===== src/rtl/rom_line_buf.sv =====
// Direct-mapped 32-bit line buffer in front of the SDRAM port for 16-bit ROM fetches.
// Hits answer one ce period after the start strobe; misses issue one word fill.
module rom_line_buf #(
  parameter int unsigned LINES = 16,
  parameter int unsigned AW    = 20
) (
  input  logic          clk_cpu,
  input  logic          reset,
  input  logic          ce,
  input  logic [AW-1:0] cpu_a,
  input  logic          cpu_cen,
  input  logic          cpu_bcystn,
  output logic [15:0]   cpu_do,
  output logic          cpu_readyn,
  output logic [AW-1:0] mem_a,
  output logic          mem_req,
  input  logic          mem_ack,
  input  logic [31:0]   mem_d,
  input  logic          flush,
  output logic [15:0]   hit_cnt,
  output logic [15:0]   miss_cnt
);

  localparam int unsigned IW = $clog2(LINES);
  localparam int unsigned TW = AW - IW - 2;

  typedef enum logic [1:0] {StIdle, StHit, StFill, StResp} state_e;

  state_e            state_q, state_d;
  logic [AW-1:1]     addr_q, addr_d;
  logic [31:0]       word_q, word_d;
  logic [15:0]       cpu_do_q, cpu_do_d;
  logic              mem_req_q, mem_req_d;
  logic [AW-1:0]     mem_a_q, mem_a_d;
  logic [15:0]       hit_cnt_q, hit_cnt_d;
  logic [15:0]       miss_cnt_q, miss_cnt_d;
  logic [LINES-1:0]  valid_q, valid_d;

  logic [31:0]       data_q [LINES];
  logic [TW-1:0]     tag_q  [LINES];

  logic [IW-1:0]     cpu_idx, fill_idx;
  logic [TW-1:0]     cpu_tag;
  logic              start, lookup_hit;
  logic              hit_inc, miss_inc, fill_we, respond;
  logic [15:0]       resp_half;

  // Byte lane bit is meaningless on a 16-bit port.
  logic              unused_a0;
  assign unused_a0 = cpu_a[0];

  assign cpu_idx    = cpu_a[IW+1:2];
  assign cpu_tag    = cpu_a[AW-1:IW+2];
  assign fill_idx   = addr_q[IW+1:2];
  assign start      = ce && !cpu_bcystn && !cpu_cen && (state_q == StIdle);
  assign lookup_hit = valid_q[cpu_idx] && (tag_q[cpu_idx] == cpu_tag);
  assign resp_half  = addr_q[1] ? word_q[31:16] : word_q[15:0];

  always_comb begin
    state_d   = state_q;
    addr_d    = addr_q;
    word_d    = word_q;
    mem_req_d = mem_req_q;
    mem_a_d   = mem_a_q;
    hit_inc   = 1'b0;
    miss_inc  = 1'b0;
    fill_we   = 1'b0;
    respond   = 1'b0;
    unique case (state_q)
      StIdle: begin
        if (start) begin
          addr_d = cpu_a[AW-1:1];
          if (lookup_hit) begin
            state_d = StHit;
            word_d  = data_q[cpu_idx];
            hit_inc = 1'b1;
          end else begin
            state_d   = StFill;
            mem_req_d = 1'b1;
            mem_a_d   = {cpu_a[AW-1:2], 2'b00};
            miss_inc  = 1'b1;
          end
        end
      end
      StHit: begin
        if (ce) begin
          respond = 1'b1;
          state_d = StIdle;
        end
      end
      StFill: begin
        // mem_ack is a single clk_cpu pulse and need not line up with ce.
        if (mem_ack) begin
          fill_we   = 1'b1;
          word_d    = mem_d;
          mem_req_d = 1'b0;
          state_d   = StResp;
        end
      end
      StResp: begin
        if (ce) begin
          respond = 1'b1;
          state_d = StIdle;
        end
      end
      default: state_d = StIdle;
    endcase
  end

  always_comb begin
    valid_d = valid_q;
    if (fill_we) begin
      valid_d[fill_idx] = 1'b1;
    end
    // A flush overrides a fill landing on the same cycle.
    if (flush) begin
      valid_d = '0;
    end
  end

  always_comb begin
    hit_cnt_d  = hit_cnt_q;
    miss_cnt_d = miss_cnt_q;
    if (hit_inc && (hit_cnt_q != 16'hFFFF)) begin
      hit_cnt_d = hit_cnt_q + 16'd1;
    end
    if (miss_inc && (miss_cnt_q != 16'hFFFF)) begin
      miss_cnt_d = miss_cnt_q + 16'd1;
    end
  end

  always_comb begin
    cpu_do_d   = cpu_do_q;
    cpu_readyn = 1'b1;
    if (respond) begin
      cpu_do_d   = resp_half;
      cpu_readyn = 1'b0;
    end
  end

  assign cpu_do   = cpu_do_d;
  assign mem_req  = mem_req_q;
  assign mem_a    = mem_a_q;
  assign hit_cnt  = hit_cnt_q;
  assign miss_cnt = miss_cnt_q;

  always_ff @(posedge clk_cpu) begin
    if (reset) begin
      state_q    <= StIdle;
      addr_q     <= '0;
      word_q     <= '0;
      cpu_do_q   <= '0;
      mem_req_q  <= 1'b0;
      mem_a_q    <= '0;
      hit_cnt_q  <= '0;
      miss_cnt_q <= '0;
      valid_q    <= '0;
    end else begin
      state_q    <= state_d;
      addr_q     <= addr_d;
      word_q     <= word_d;
      cpu_do_q   <= cpu_do_d;
      mem_req_q  <= mem_req_d;
      mem_a_q    <= mem_a_d;
      hit_cnt_q  <= hit_cnt_d;
      miss_cnt_q <= miss_cnt_d;
      valid_q    <= valid_d;
    end
  end

  // Storage needs no reset; the valid vector guards it.
  always_ff @(posedge clk_cpu) begin
    if (fill_we && !reset) begin
      data_q[fill_idx] <= mem_d;
      tag_q[fill_idx]  <= addr_q[AW-1:IW+2];
    end
  end

endmodule


===== config.mk =====
export PLATFORM = asap7
export DESIGN_NAME = rom_line_buf
export DESIGN_NICKNAME = d
export VERILOG_FILES = /design/src/rtl/rom_line_buf.sv
export SDC_FILE = /design/constraint.sdc
export NUM_CORES = 1
export LEC_CHECK = 0
export BUFFER_PORTS_ARGS = -buffer_cell BUFx2_ASAP7_75t_R
export CAP_MARGIN = 20
export CORE_UTILIZATION = 48
export CORNER = WC
export CTS_CLUSTER_SIZE = 20
export DETAILED_ROUTE_END_ITERATION = 12
export PLACE_DENSITY = 0.67
export SYNTH_ARGS = -nofsm -noshare
export SYNTH_HDL_FRONTEND = slang
export SYNTH_SLANG_ARGS = --single-unit

===== constraint.sdc =====
# times in ps, capacitances in fF
create_clock -name clk_cpu -period 980 [get_ports clk_cpu]
set_input_delay 196 -clock clk_cpu [delete_from_list [all_inputs] [get_ports clk_cpu]]
set_output_delay 196 -clock clk_cpu [all_outputs]
set_load 2 [all_outputs]

===== asap7_excerpts/config.mk =====
# From asap7/config.mk (excerpt)
# The design's config.mk overrides what is set with ?=.
export DONT_USE_CELLS          = *x1p*_ASAP7* *xp*_ASAP7*
export DONT_USE_CELLS          += SDF* ICG*
export IO_PLACER_H             ?= M4
export IO_PLACER_V             ?= M5
export PLACE_DENSITY ?= 0.60
export MIN_ROUTING_LAYER       ?= M2
export MIN_CLK_ROUTING_LAYER   ?= M4
export MAX_ROUTING_LAYER       ?= M7

===== asap7_excerpts/tech.lef =====
# From asap7/lef/asap7_tech_1x_201209.lef (excerpt)
LAYER M2
  TYPE ROUTING ;
  DIRECTION HORIZONTAL ;
  WIDTH 0.018 ;
  PITCH 0.045 0.036 ;
END M2
LAYER M3
  TYPE ROUTING ;
  DIRECTION VERTICAL ;
  PITCH 0.036 ;
  WIDTH 0.018 ;
END M3
LAYER M4
  TYPE ROUTING ;
  DIRECTION HORIZONTAL ;
  PITCH 0.048 ;
  WIDTH 0.024 ;
END M4
LAYER M5
  TYPE ROUTING ;
  DIRECTION VERTICAL ;
  PITCH 0.048 ;
  WIDTH 0.024 ;
END M5
LAYER M6
  TYPE ROUTING ;
  DIRECTION HORIZONTAL ;
  PITCH 0.064 ;
  WIDTH 0.032 ;
END M6
LAYER M7
  TYPE ROUTING ;
  DIRECTION VERTICAL ;
  PITCH 0.064 ;
  WIDTH 0.032 ;
  TYPE ROUTING ;
  DIRECTION VERTICAL ;
END M7
# From asap7/lef/asap7sc7p5t_28_R_1x_220121a.lef (excerpt)
SITE asap7sc7p5t
  CLASS CORE ;
  SIZE 0.054 BY 0.270 ;
END asap7sc7p5t

===== asap7_excerpts/setRC.tcl =====
# From asap7/setRC.tcl (excerpt)
# kohm/um and fF/um, for estimates until the routed wires are extracted.
set_layer_rc -layer M2 -resistance 4.62311E-02 -capacitance 1.84542E-01
set_layer_rc -layer M3 -resistance 3.63251E-02 -capacitance 1.53955E-01
set_layer_rc -layer M4 -resistance 2.03083E-02 -capacitance 1.89434E-01
set_layer_rc -layer M5 -resistance 1.93005E-02 -capacitance 1.71593E-01
set_layer_rc -layer M6 -resistance 1.18619E-02 -capacitance 1.76146E-01
set_layer_rc -layer M7 -resistance 1.25311E-02 -capacitance 1.47030E-01
set_wire_rc -signal -resistance 3.23151E-02 -capacitance 1.73323E-01
set_wire_rc -clock -resistance 5.13971E-02 -capacitance 1.44549E-01

===== asap7_excerpts/cells.lib =====
/* Excerpt of the cell library that the flow read, with its values unchanged. Cells: for some kinds
   of gate, the type with the most instances after synthesis (run 1). It also covers part of the
   worst setup path after layout (run 1). Delay tables are given for some arcs of that path, cut to
   the rows and columns near its slews and loads. Of an arc's conditions, only those that set its
   delay on the path are kept. Further tables are examples, with their first few index points only.
   All files have the units and conditions of the first. Other cells, attributes and tables are
   omitted. */
/* asap7/lib/NLDM/asap7sc7p5t_AO_RVT_SS_nldm_211120.lib.gz */
library (asap7sc7p5t_AO_RVT_SS_nldm_211120) {
  delay_model : table_lookup;
  capacitive_load_unit (1,ff);
  leakage_power_unit : "1pW";
  time_unit : "1ps";
  voltage_unit : "1V";
  nom_temperature : 100;
  nom_voltage : 0.63;
  operating_conditions (PVT_0P63V_100C) {
    process : 1;
    temperature : 100;
    voltage : 0.63;
  }
  lu_table_template (delay_template_7x7_x1) {
    variable_1 : input_net_transition;
    variable_2 : total_output_net_capacitance;
  }
  power_lut_template (power_template_7x7_x1) {
    variable_1 : input_transition_time;
    variable_2 : total_output_net_capacitance;
  }
  cell (AO211x2_ASAP7_75t_R) {
    area : 0.23328;
    pin (Y) {
      direction : output;
      function : "(A1 * A2) + (B) + (C)";
      timing () {
        related_pin : "C";
        timing_sense : positive_unate;
        timing_type : combinational;
        when : "(A1 * !A2 * !B)";
        cell_rise (delay_template_7x7_x1) {
          index_1 ("40, 80, 160");
          index_2 ("1.44, 2.88, 5.76");
          values ( \
            "42.7297, 48.4014, 58.3731", \
            "54.8279, 60.7239, 70.8862", \
            "72.3301, 78.7306, 89.261" \
          );
        }
      }
    }
    pin (A1) {
      direction : input;
      capacitance : 0.843544;
      rise_capacitance : 0.834482;
      fall_capacitance : 0.843544;
    }
    pin (A2) {
      direction : input;
      capacitance : 0.793978;
      rise_capacitance : 0.789468;
      fall_capacitance : 0.793978;
    }
    pin (B) {
      direction : input;
      capacitance : 0.768002;
      rise_capacitance : 0.759513;
      fall_capacitance : 0.768002;
    }
    pin (C) {
      direction : input;
      capacitance : 0.807729;
      rise_capacitance : 0.807729;
      fall_capacitance : 0.805662;
    }
  }
  cell (AO21x1_ASAP7_75t_R) {
    area : 0.08748;
    leakage_power () {
      value : 1595.57;
    }
    pin (Y) {
      direction : output;
      function : "(A1 * A2) + (B)";
      internal_power () {
        related_pin : "B";
        when : "(!A1 * !A2)";
        rise_power (power_template_7x7_x1) {
          index_1 ("5, 10, 20");
          index_2 ("0.72, 1.44");
          values ( \
            "0.0825674, 0.085276", \
            "0.0801757, 0.0829891", \
            "0.0757783, 0.0782676" \
          );
        }
      }
    }
    pin (A1) {
      direction : input;
      capacitance : 0.514506;
      rise_capacitance : 0.514506;
      fall_capacitance : 0.50706;
    }
    pin (A2) {
      direction : input;
      capacitance : 0.528252;
      rise_capacitance : 0.528014;
      fall_capacitance : 0.528252;
    }
    pin (B) {
      direction : input;
      capacitance : 0.529141;
      rise_capacitance : 0.525341;
      fall_capacitance : 0.529141;
    }
  }
}
/* asap7/lib/NLDM/asap7sc7p5t_INVBUF_RVT_SS_nldm_220122.lib.gz */
library (asap7sc7p5t_INVBUF_RVT_SS_nldm_211120) {
  lu_table_template (delay_template_7x7_x1) {
    variable_1 : input_net_transition;
    variable_2 : total_output_net_capacitance;
  }
  cell (BUFx3_ASAP7_75t_R) {
    area : 0.08748;
    pin (Y) {
      direction : output;
      function : "A";
      timing () {
        related_pin : "A";
        timing_sense : positive_unate;
        timing_type : combinational;
        cell_rise (delay_template_7x7_x1) {
          index_1 ("80, 160, 320");
          index_2 ("11.52, 23.04");
          values ( \
            "67.0602, 91.8163", \
            "81.1013, 105.991", \
            "100.672, 125.284" \
          );
        }
      }
    }
    pin (A) {
      direction : input;
      capacitance : 0.587707;
      rise_capacitance : 0.587656;
      fall_capacitance : 0.587707;
    }
  }
}
/* asap7/lib/NLDM/asap7sc7p5t_OA_RVT_SS_nldm_211120.lib.gz */
library (asap7sc7p5t_OA_RVT_SS_nldm_211120) {
  lu_table_template (delay_template_7x7_x1) {
    variable_1 : input_net_transition;
    variable_2 : total_output_net_capacitance;
  }
  cell (OA21x2_ASAP7_75t_R) {
    area : 0.10206;
    pin (Y) {
      direction : output;
      function : "(A1 * B) + (A2 * B)";
      timing () {
        related_pin : "A2";
        timing_sense : positive_unate;
        timing_type : combinational;
        cell_fall (delay_template_7x7_x1) {
          index_1 ("40, 80");
          index_2 ("1.44, 2.88");
          values ( \
            "46.4492, 51.7218", \
            "56.8295, 62.3002" \
          );
        }
      }
    }
    pin (A1) {
      direction : input;
      capacitance : 0.513005;
      rise_capacitance : 0.508331;
      fall_capacitance : 0.513005;
    }
    pin (A2) {
      direction : input;
      capacitance : 0.542924;
      rise_capacitance : 0.542924;
      fall_capacitance : 0.542145;
    }
    pin (B) {
      direction : input;
      capacitance : 0.531608;
      rise_capacitance : 0.531608;
      fall_capacitance : 0.525547;
    }
  }
}
/* asap7/lib/NLDM/asap7sc7p5t_SEQ_RVT_SS_nldm_220123.lib */
library (asap7sc7p5t_SEQ_RVT_SS_nldm_220123) {
  power_lut_template (passive_power_template_7x1) {
    variable_1 : input_transition_time;
  }
  cell (DFFHQNx1_ASAP7_75t_R) {
    area : 0.2916;
    leakage_power () {
      value : 3148.24;
    }
    pin (QN) {
      direction : output;
      function : "IQN";
    }
    pin (CLK) {
      direction : input;
      capacitance : 0.446638;
      rise_capacitance : 0.446567;
      fall_capacitance : 0.446638;
      internal_power () {
        when : "(!D * !QN)";
        fall_power (passive_power_template_7x1) {
          index_1 ("5, 10, 20");
          values ( \
            "0.451302, 0.449199, 0.445102" \
          );
        }
      }
    }
    pin (D) {
      direction : input;
      capacitance : 0.524726;
      rise_capacitance : 0.524726;
      fall_capacitance : 0.518657;
    }
    ff (IQN,IQNN) {
      clocked_on : "CLK";
      next_state : "!D";
    }
  }
}
/* asap7/lib/NLDM/asap7sc7p5t_SIMPLE_RVT_SS_nldm_211120.lib.gz */
library (asap7sc7p5t_SIMPLE_RVT_SS_nldm_211120) {
  lu_table_template (delay_template_7x7_x1) {
    variable_1 : input_net_transition;
    variable_2 : total_output_net_capacitance;
  }
  cell (AND2x2_ASAP7_75t_R) {
    area : 0.08748;
    leakage_power () {
      value : 2258.46;
    }
    pin (Y) {
      direction : output;
      function : "(A * B)";
    }
    pin (A) {
      direction : input;
      capacitance : 0.447496;
      rise_capacitance : 0.447496;
      fall_capacitance : 0.437154;
    }
    pin (B) {
      direction : input;
      capacitance : 0.490388;
      rise_capacitance : 0.489888;
      fall_capacitance : 0.490388;
    }
  }
  cell (OR5x1_ASAP7_75t_R) {
    area : 0.11664;
    pin (Y) {
      direction : output;
      function : "(A) + (B) + (C) + (D) + (E)";
      timing () {
        related_pin : "A";
        timing_sense : positive_unate;
        timing_type : combinational;
        cell_fall (delay_template_7x7_x1) {
          index_1 ("20, 40, 80");
          index_2 ("0.72, 1.44");
          values ( \
            "60.8099, 67.8923", \
            "65.0015, 72.0665", \
            "74.7448, 81.8318" \
          );
        }
      }
    }
    pin (A) {
      direction : input;
      capacitance : 0.483058;
      rise_capacitance : 0.483058;
      fall_capacitance : 0.480976;
    }
    pin (B) {
      direction : input;
      capacitance : 0.434739;
      rise_capacitance : 0.428503;
      fall_capacitance : 0.434739;
    }
    pin (C) {
      direction : input;
      capacitance : 0.433194;
      rise_capacitance : 0.425076;
      fall_capacitance : 0.433194;
    }
    pin (D) {
      direction : input;
      capacitance : 0.434474;
      rise_capacitance : 0.424912;
      fall_capacitance : 0.434474;
    }
    pin (E) {
      direction : input;
      capacitance : 0.47167;
      rise_capacitance : 0.461119;
      fall_capacitance : 0.47167;
    }
  }
  cell (XNOR2x2_ASAP7_75t_R) {
    area : 0.16038;
    pin (Y) {
      direction : output;
      function : "(A * B) + (!A * !B)";
      timing () {
        related_pin : "B";
        timing_sense : negative_unate;
        timing_type : combinational;
        when : "!A";
        cell_fall (delay_template_7x7_x1) {
          index_1 ("20, 40");
          index_2 ("1.44, 2.88");
          values ( \
            "55.9515, 61.5495", \
            "61.3654, 66.9726" \
          );
        }
      }
    }
    pin (A) {
      direction : input;
      capacitance : 0.902191;
      rise_capacitance : 0.901377;
      fall_capacitance : 0.902191;
    }
    pin (B) {
      direction : input;
      capacitance : 0.858791;
      rise_capacitance : 0.858791;
      fall_capacitance : 0.773648;
    }
  }
}

**After elaboration in Yosys (flattened, before gate mapping)**

Memory sizes are Yosys's and may differ from the RTL's.
Index checks and enable logic that the tools add are counted.
Widths: inputs -> output; s select.

- Add/subtract/negate cells: 2
- Mux-type cells: 32
- Reductions and logical operators: 20
- Bitwise logic cells: 2
- Magnitude comparators: 3
- Equal/unequal tests: 11

Operators with widths:

| operator | count |
|---|---|
| $mux 32 | 3 |
| $pmux 32 s2 | 1 |
| $add 16x1->16 const B | 2 |
| $mux 16 | 2 |
| $ne 16x16->1 const B | 2 |
| $mux 1 | 18 |
| $or 16x16->16 | 1 |
| $eq 14x14->1 | 1 |
| $lt 4x5->1 const B | 2 |
| $logic_and 1x1->1 | 8 |
| $mux 2 | 4 |
| $ne 2x2->1 const B | 4 |
| $reduce_and 4->1 | 2 |
| $pmux 2 s3 | 1 |
| $reduce_and 3->1 | 2 |
| $bmux 1 s4 | 1 |
| $demux 1 s4 | 1 |
| $eq 2x2->1 const B | 2 |
| $ge 4x1->1 const B | 1 |
| $reduce_or 2->1 | 2 |
| $logic_not 1->1 | 3 |
| $eq 2x1->1 const B | 1 |
| $logic_not 2->1 | 1 |
| $ne 2x1->1 const B | 1 |
| other kinds (4) | 4 |

- Output and inout port bits: 70
- Memories: 2
- Bits in registers: 136
- Logic and storage cells: 81
- Bits of input ports: 59
- RAM bits: 736

Memories:

| memory | words | bits a word | rd ports | clocked after Yosys merged registers in | write ports | RTL line | source |
|---|---|---|---|---|---|---|---|
| data_q | 16 | 32 | 1 | 0 | 1 | 39 | `logic [31:0] data_q [LINES];` |
| tag_q | 16 | 14 | 1 | 0 | 1 | 40 | `logic [TW-1:0] tag_q [LINES];` |

**Logic depth before layout (Yosys ltp)**

Gate-level depths: netlist (run 1).

- Depth in word-level cells: 7
- Depth in mapped cells: 16
- Gate-level depth less buffers: 10

**Worst setup path before layout (run 1)**

Ideal clock, no wire load.

- Path type: input-to-reg
- From: input cpu_a[4]
- To: register hit_cnt_q[11], in the netlist hit_cnt[11]
- Setup time: 29.9 ps
- Cell stages on the path: 12
- Buffers on the path: 2
- Data required time: 950.1 ps
- Arrival time: 789.5 ps
- Path slack: 160.6 ps
- Cell sequence: BUFx6f -> INVx3 -> BUFx3 -> OA211x2 -> OR3x1 -> AND4x1 -> OR4x1 -> OR5x1 -> OR4x1 -> OR4x1 -> OA21x2 -> NOR3x1

- Cells in the longest elaborated chain, start to end: 7
- Elaborated cells on any way between the ends: 9
- Classes of those cells: 1 x eq/ne; 5 x mux; 2 x reduce/logical; 1 x memory

Ends and longest elaborated chain:

| item | RTL line | source |
|---|---|---|
| from (decl) | 10 | `input logic [AW-1:0] cpu_a,` |
| $mem_v2 16x14 or $bmux 1 s4 (tied branches) | -- |  |
| $eq 14x14->1 or $mux 1 (tied branches) | 56 | `assign lookup_hit = valid_q[cpu_idx] && (tag_q[cpu_idx] == cpu_tag);` |
| $logic_and 1x1->1 (*) | 56 |  |
| $mux 1 (*) | 73 | `if (lookup_hit) begin` |
| $mux 1 (*) | 71 | `if (start) begin` |
| $mux 1 (*) | 69 | `unique case (state_q)` |
| $logic_and 1x1->1 (*) | 124 | `if (hit_inc && (hit_cnt_q != 16'hFFFF)) begin` |
| to (signal assigned) | 165 | `hit_cnt_q <= hit_cnt_d;` |
| to (decl) | 35 | `logic [15:0] hit_cnt_q, hit_cnt_d;` |

Mark *: on every way between the ends. The rest lies on a longest branch, timed or not. The select of a mux whose other input is x is not followed.
A chain may end at the register's enable or synchronous reset.

**Final worst setup path (run 1)**

Same ends and word-level chain as after synthesis.

**Use of the excerpt's cells after synthesis (run 1)**

Instances and area:

| cell | count | total area (um^2) |
|---|---|---|
| DFFHQNx1 | 872 | 254.275 |
| AO21x1 | 652 | 57.037 |
| AND2x2 | 543 | 47.502 |
| OA21x2 | 103 | 10.512 |
| BUFx3 | 30 | 2.624 |
| OR5x1 | 11 | 1.283 |
| AO211x2 | 5 | 1.166 |
| XNOR2x2 | 5 | 0.802 |
| other types (33) | 2,563 | 227.419 |
| all cells | 4,784 | 602.621 |

**Cell delays on the worst setup path of the routed design (run 1)**

Loads are pin plus wire capacitance. Wire resistance can move a delay away from a plain table lookup.

- Path type: input-to-reg
- Arrival at the input port: 196.0 ps

Arc by arc:

| cell | arc | transitions | input wire delay (ps) | slew at the input (ps) | fanout | load (fF) | cell delay (ps) |
|---|---|---|---|---|---|---|---|
| BUFx6f | A -> Y | fall -> fall | 0.1 | 0.3 | 21 | 23.40 | 33.2 |
| INVx3 | A -> Y | fall -> rise | 14.9 | 68.9 | 17 | 17.04 | 64.2 |
| BUFx3 | A -> Y | rise -> rise | 1.9 | 96.2 | 20 | 23.03 | 88.0 |
| AO211x2 | C -> Y | rise -> rise | 0.9 | 127.0 | 1 | 0.49 | 61.0 |
| AO32x1 | A3 -> Y | rise -> rise | 0.0 | 16.6 | 1 | 0.48 | 34.0 |
| OA211x2 | A1 -> Y | rise -> rise | 0.0 | 19.3 | 1 | 3.00 | 48.6 |
| XNOR2x2 | B -> Y | rise -> fall | 1.0 | 33.7 | 2 | 2.43 | 63.3 |
| OR5x1 | A -> Y | fall -> fall | 0.4 | 24.3 | 1 | 0.61 | 60.6 |
| OR4x1 | A -> Y | fall -> fall | 0.0 | 24.4 | 4 | 5.23 | 82.5 |
| OR4x1 | A -> Y | fall -> fall | 1.5 | 70.9 | 6 | 5.31 | 95.5 |
| OA21x2 | A2 -> Y | fall -> fall | 0.6 | 71.1 | 1 | 1.19 | 53.5 |
| NOR3x1 | C -> Y | fall -> rise | 0.1 | 18.0 | 1 | 0.61 | 20.6 |

- Arrival time: 922.7 ps
- Data required time: 1,098.5 ps
- Path slack: 175.9 ps

==> out/metrics.csv, run 1 <==
metric,value,unit
status,"complete, no violations",
Clk network pwr share,0.348,
Mapped Area,603,µm²
Pre-antenna DRT Iters,4,
Die Height,37.4,µm
Worst path depth,12,
Multi-input gate area,298,µm²
Final Wtd Congestion,0.564,
Seq pwr share,0.544,
Net Sw Frac,0.236,
"Design Area, Final",616,µm²
routed vias,40600,
CP Cell Sequence,BUFx6f -> INVx3 -> BUFx3 -> AO211x2 -> AO32x1 -> OA211x2 -> XNOR2x2 -> OR5x1 -> OR4x1 -> OR4x1 -> OA21x2 -> NOR3x1,
worst setup margin,176,ps
crit-path leading delay family,simple AND/OR/NAND/NOR gates,
post-synthesis sequential area ratio,0.422,
gr usage total,0.117,
die width,37.4,µm
Final Skew,19.6,ps
Tcrit/Tclk final,0.821,
most frequent cells in the layout,"DFFHQNx1, AO21x1, AND2x2",
pin count of the biggest net entering global routing,88,
Tightest Pin Transition,296,ps
yosys warns,1,
CTS H-tree lvls,2,
R2R Path Start,miss_cnt[1],
Hold WC Path Type,flop to flop,
WP data required,1099,ps
first-pass GRT wire length,20.6,mm
layout cell share with drive strength beyond 1,0.307,
Routed WL,14.0,mm
core area,0.00124,mm²
Fill cells,6428,
Post CTS Setup Buffer Count,0,
Port Buffer Count,125,
cell taking the most area after synthesis,DFFHQNx1,
Clock Path Buffers,3,
DP Area,597,µm²
Die Area,0.00140,mm²
Synth Area per Inst,0.126,µm²
register area,254,µm²
I/O pin count,129,
Fin Setup TNS,0,ps
Final Setup Violations,0,
Max transition margin,0.0757,
Setup Crit Path Kind,input port to flop,
Int Pwr,1.28,mW
CP endpoint,hit_cnt[11],
clock latency on the worst-skew pair,157,ps
post-place setup slack,37.4,ps
Logic pwr share,0.108,
CP endpoint kind,flop,
pwr/cell area,2740,mW/mm²
synth-to-layout area growth,2.21,%
reg2reg end,miss_cnt[0],
number of buffers created by CTS,51,
Via-to-Cell Ratio,8.20,
CP arrival,923,ps
vias in the first global route,35300,
Synth area leaders,"DFFHQNx1, AO21x1, AND2x2, OA211x2, NOR2x1",
DRT iter0 DRCs,882,
number of core rows,130,
slowest CP cell,OR4x1,
Buf/Inv on CP,3,
clock slew at reported path FFs,22,ps
FF-to-FF path depth,10,
sw power,0.399,mW
Synth Register Bits,872,
"Gates resized, CTS repair",0,
CTS root buffer,BUFx8,
Synth top area share,0.422,
total congestion overflow,0,
flop2flop setup slack,232,ps
antenna cell count,0,
Synth Flop Type,DFFHQNx1,
Setup crit start kind,input port,
"Slew Viols, Final",0,
drc violations,0,
final net count,4665,
Pleak,8280,nW
"antenna viol nets, final",0,
fmax,1.24,GHz
Max IR drop VDD,1.23,mV
Post-CTS Hold Fix Bufs,0,
most used cell along the critical path,OR4x1,
hold_sp,tag_q[11][11],
synth unique cells,41,
Final Hold Fails,0,
crit-path max cell delay,95,ps
Post-synth ARST share,0,
RSZ-0062 raised after global routing,no,
critical path launch point,cpu_a[4],
clk sinks,872,
DP HPWL,8.50,mm
Syn Inst Count,4784,
Tmin final,804,ps
max-cap viol count,0,
Initial Util,0.485,
Critical Path Fanout Max,21,
CTS tree,done,
Avg WL per Cell,2.83,µm
"commonest non-fill, non-tap cell in the layout",DFFHQNx1,
cell type report:
class                   instances  share of cell area
multi-input cells            3105               0.484
flip-flops and latches        872               0.413
repair buffers                226              0.0315
clock buffers                  66              0.0287
inverters                     348              0.0250
well taps                     326              0.0154
clock inverters                 5             0.00201
tie cells                       2            0.000142
worst reg2reg max path, stage delays in order, from the launching register on:
cell and delay (ps):
DFFHQNx1 102, OR4x1 74, OR3x1 64, OR4x1 79
OR3x1 66, OR3x1 60, INVx1 28, AND4x1 95
NOR2x1 75, AO21x1 47, OA211x2 53
synthesized netlist by cell type (all sizes together), types with 19 or more instances:
| cell type | instances |
|---|---|
| OR2 | 41 |
| AND3 | 52 |
| NAND2 | 367 |
| OA211 | 402 |
| OR4 | 21 |
| OR3 | 201 |
| DFFHQN | 872 |
| OA21 | 103 |
| BUF | 458 |
| INV | 348 |
| NOR2 | 374 |
| OAI21 | 61 |
| AO22 | 19 |
| AOI21 | 194 |
| AO21 | 652 |
| AND2 | 544 |
stage by stage:
| step | instances | hold WS, ps | util | total power, mW |
|---|---|---|---|---|
| final | 4950 | 75.3 | 0.496 | 1.69 |
| after global placement | 4879 | 75.1 | 0.481 | 1.13 |
| after floorplan | 4785 | 73.5 | - | 1.10 |
| after CTS | 4950 | 76.1 | 0.496 | 1.69 |
| after global routing | 4950 | 76.4 | 0.496 | 1.73 |
| after detailed placement | 4879 | 76.0 | 0.481 | 1.13 |
cell families (layout without fill, tap and decap cells):
group           after synthesis  after routing  synth area share
simple gates               1636           1636             0.241
compound gates             1462           1462             0.252
flops                       872            872             0.422
buf+inv                     806            645            0.0830
xor+xnor                      7              7           0.00186
other cells                   1              2         0.0000726
worst min-delay path by stage:
stage	end	slack (ps)	cells after the start
2_1_floorplan	tag_q[6][5]	73	1
6_report	tag_q[11][11]	75	1
3_3_place_gp	tag_q[1][5]	75	1
4_1_cts	tag_q[7][10]	76	1
3_5_place_dp	tag_q[7][10]	76	1
5_1_grt	tag_q[7][10]	76	1
per-layer routing:
metal  vias to the layer above  global-route usage  routed length [µm]
M2                       22800               0.298                5810
M5                           0              0.0150                 244
M3                        2116               0.229                6470
M4                         175              0.0293                1490
M7                           -                   0                   0
M6                           0                   0                   0
M1                       15500                   -                   -
state kept, by name (all words and copies together), names as in the netlist, 2 cells and up:
name,count
cpu_do_q,16
tag_q,224
word_q,32
valid_q,16
mem_a,18
addr_q,19
hit_cnt,16
data_q,512
state_q,2
miss_cnt,16
power by group through the flow:
stage	registers (mW)	clock network, mW	logic, mW
CTS	0.920	0.591	0.181
floorplan	0.942	0	0.161
detailed placement	0.947	0	0.180
global route	0.921	0.617	0.190
global placement	0.947	0	0.179
finish	0.919	0.588	0.182
(Power assumes the default switching activity.)
==> inputs of run 2 (changes only) <==
Clock period 980 ps to 845 ps, I/O delays scaled along.
==> run 2 against run 1 <==
Setup slack got worse by 74 ps. Cell count increased by 1.5%. Sequential cell count unchanged. Non-clock buffer count increased by 69. Critical path depth decreased by 2. First-iteration DRC count decreased by 2.5%. Die area unchanged. Final area increased by 1.1%. Via count increased by 1.1%. Largest cell class unchanged. Worst hold slack got worse by 10 ps. Highest routed layer unchanged. Largest power group unchanged. Utilization increased by 0.56 points.
==> out/metrics.csv, run 2 (synthesis gave the netlist of run 1 again) <==
metric,value,unit
Avg WL per Cell,2.79,µm
Setup crit start kind,flop,
Final Skew,21.0,ps
synth-to-layout area growth,3.35,%
Clk network pwr share,0.352,
Final Wtd Congestion,0.566,
DP HPWL,8.60,mm
fmax,1.35,GHz
max-cap viol count,0,
WL M2,5.83,mm
register area,254,µm²
Max IR drop VDD,1.82,mV
status,"complete, no violations",
Biggest register,data_q,
most frequent cells in the layout,"DFFHQNx1, AO21x1, AND2x2",
Fill cells,6306,
most used cell along the critical path,OR3x1,
Pre-antenna DRT Iters,4,
Power Total,1.98,mW
CTS H-tree lvls,2,
routed vias,41000,
Final Setup Violations,0,
routed wl M3,6.44,mm
Net Sw Frac,0.234,
layout cell share with drive strength beyond 1,0.318,
CTS tree,done,
routed length on M4,1.50,mm
gr usage total,0.118,
post-place setup slack,-9.30,ps
core area,0.00124,mm²
Setup Crit Path Kind,flop to flop,
number of core rows,130,
first-pass GRT wire length,20.8,mm
"antenna viol nets, final",0,
"non-filler cells, final",5026,
slowest CP cell,DFFHQNx1,
pin count of the biggest net entering global routing,88,
Seq pwr share,0.539,
flop2flop setup slack,102,ps
Fin Setup TNS,0,ps
drc violations,0,
"commonest non-fill, non-tap cell in the layout",DFFHQNx1,
CP endpoint kind,flop,
I/O pin count,129,
clock latency on the worst-skew pair,156,ps
crit-path max cell delay,101,ps
clock slew at reported path FFs,23,ps
clk sinks,872,
Hold WC Path Type,input port to flop,
number of buffers created by CTS,51,
Logic pwr share,0.109,
Clock Path Buffers,3,
CP Cell Sequence,OR4x1 -> OR3x1 -> OR4x1 -> OR3x1 -> OR3x1 -> INVx1 -> AND4x1 -> NOR2x1 -> AO21x1 -> OA211x2,
CP arrival,894,ps
worst setup margin,102,ps
Multi-input gate area,298,µm²
WP data required,995,ps
Critical Path Fanout Max,10,
max FFs per register,512,
total congestion overflow,0,
Port Buffer Count,125,
antenna cell count,0,
pwr/cell area,3170,mW/mm²
Buf/Inv on CP,1,
Tmin final,743,ps
crit-path leading delay family,simple AND/OR/NAND/NOR gates,
sw power,0.463,mW
placed cells,4948,
Routed WL,14.0,mm
die width,37.4,µm
Pleak,8420,nW
Post CTS Setup Buffer Count,0,
Via-to-Cell Ratio,8.17,
Max transition margin,0.168,
RSZ-0062 raised after global routing,no,
DP Area,603,µm²
Final Hold Fails,0,
Int Pwr,1.51,mW
Die Area,0.00140,mm²
CTS root buffer,BUFx8,
DRT iter0 DRCs,860,
Initial Util,0.485,
biggest regs,"data_q x512, tag_q x224, word_q x32",
"Gates resized, CTS repair",0,
Tightest Pin Transition,266,ps
Die Height,37.4,µm
"Design Area, Final",623,µm²
Tcrit/Tclk final,0.880,
Post-CTS Hold Fix Bufs,0,
"Slew Viols, Final",0,
final net count,4734,
vias in the first global route,35800,
## run 2: final timing paths
path,start,endpoint,cells after the start
worst max-delay path,miss_cnt[1],miss_cnt[0],10
worst min-delay path,cpu_a[1],addr_q[1],2
worst max register to register,miss_cnt[1],miss_cnt[0],10
worst min register to register,tag_q[13][10],tag_q[13][10],1
## run 2: layout make-up
| type | count | share of cell area |
|---|---|---|
| Timing Repair Buffer | 295 | 0.0415 |
| Tap cell | 326 | 0.0153 |
| Tie cell | 2 | 0.000140 |
| Clock buffer | 75 | 0.0301 |
| Multi-Input combinational cell | 3105 | 0.479 |
| Clock inverter | 3 | 0.000960 |
| Inverter | 348 | 0.0248 |
| Sequential cell | 872 | 0.408 |
## run 2: worst reg2reg max path, stage by stage, from the launching register on
cell and delay (ps):
DFFHQNx1 101, OR4x1 74, OR3x1 63, OR4x1 80, OR3x1 65, OR3x1 59, INVx1 26, AND4x1 96
NOR2x1 75, AO21x1 47, OA211x2 52
## run 2: power by group through the flow
stage               Clock [mW]  Combinational, mW  Sequential, mW
floorplan                    0              0.186            1.09
global placement             0              0.213            1.10
detailed placement           0              0.214            1.10
CTS                      0.700              0.215            1.07
global route             0.728              0.226            1.07
finish                   0.695              0.216            1.07
## run 2: routing by layer
metal  up-vias  track usage  share of wire
M5           0       0.0159          0.018
M6           0            0              0
M3        2277        0.231           0.46
M7           -            0              0
M1       15600            -              -
M2       22900        0.303           0.42
M4         204       0.0250           0.11
## run 2: stage by stage
stage / util / hold WS [ps]
after floorplan: - / 73.5
after global placement: 0.486 / 75.1
after detailed placement: 0.486 / 75.9
after CTS: 0.502 / 52.7
after global routing: 0.502 / 51.2
final: 0.502 / 64.9
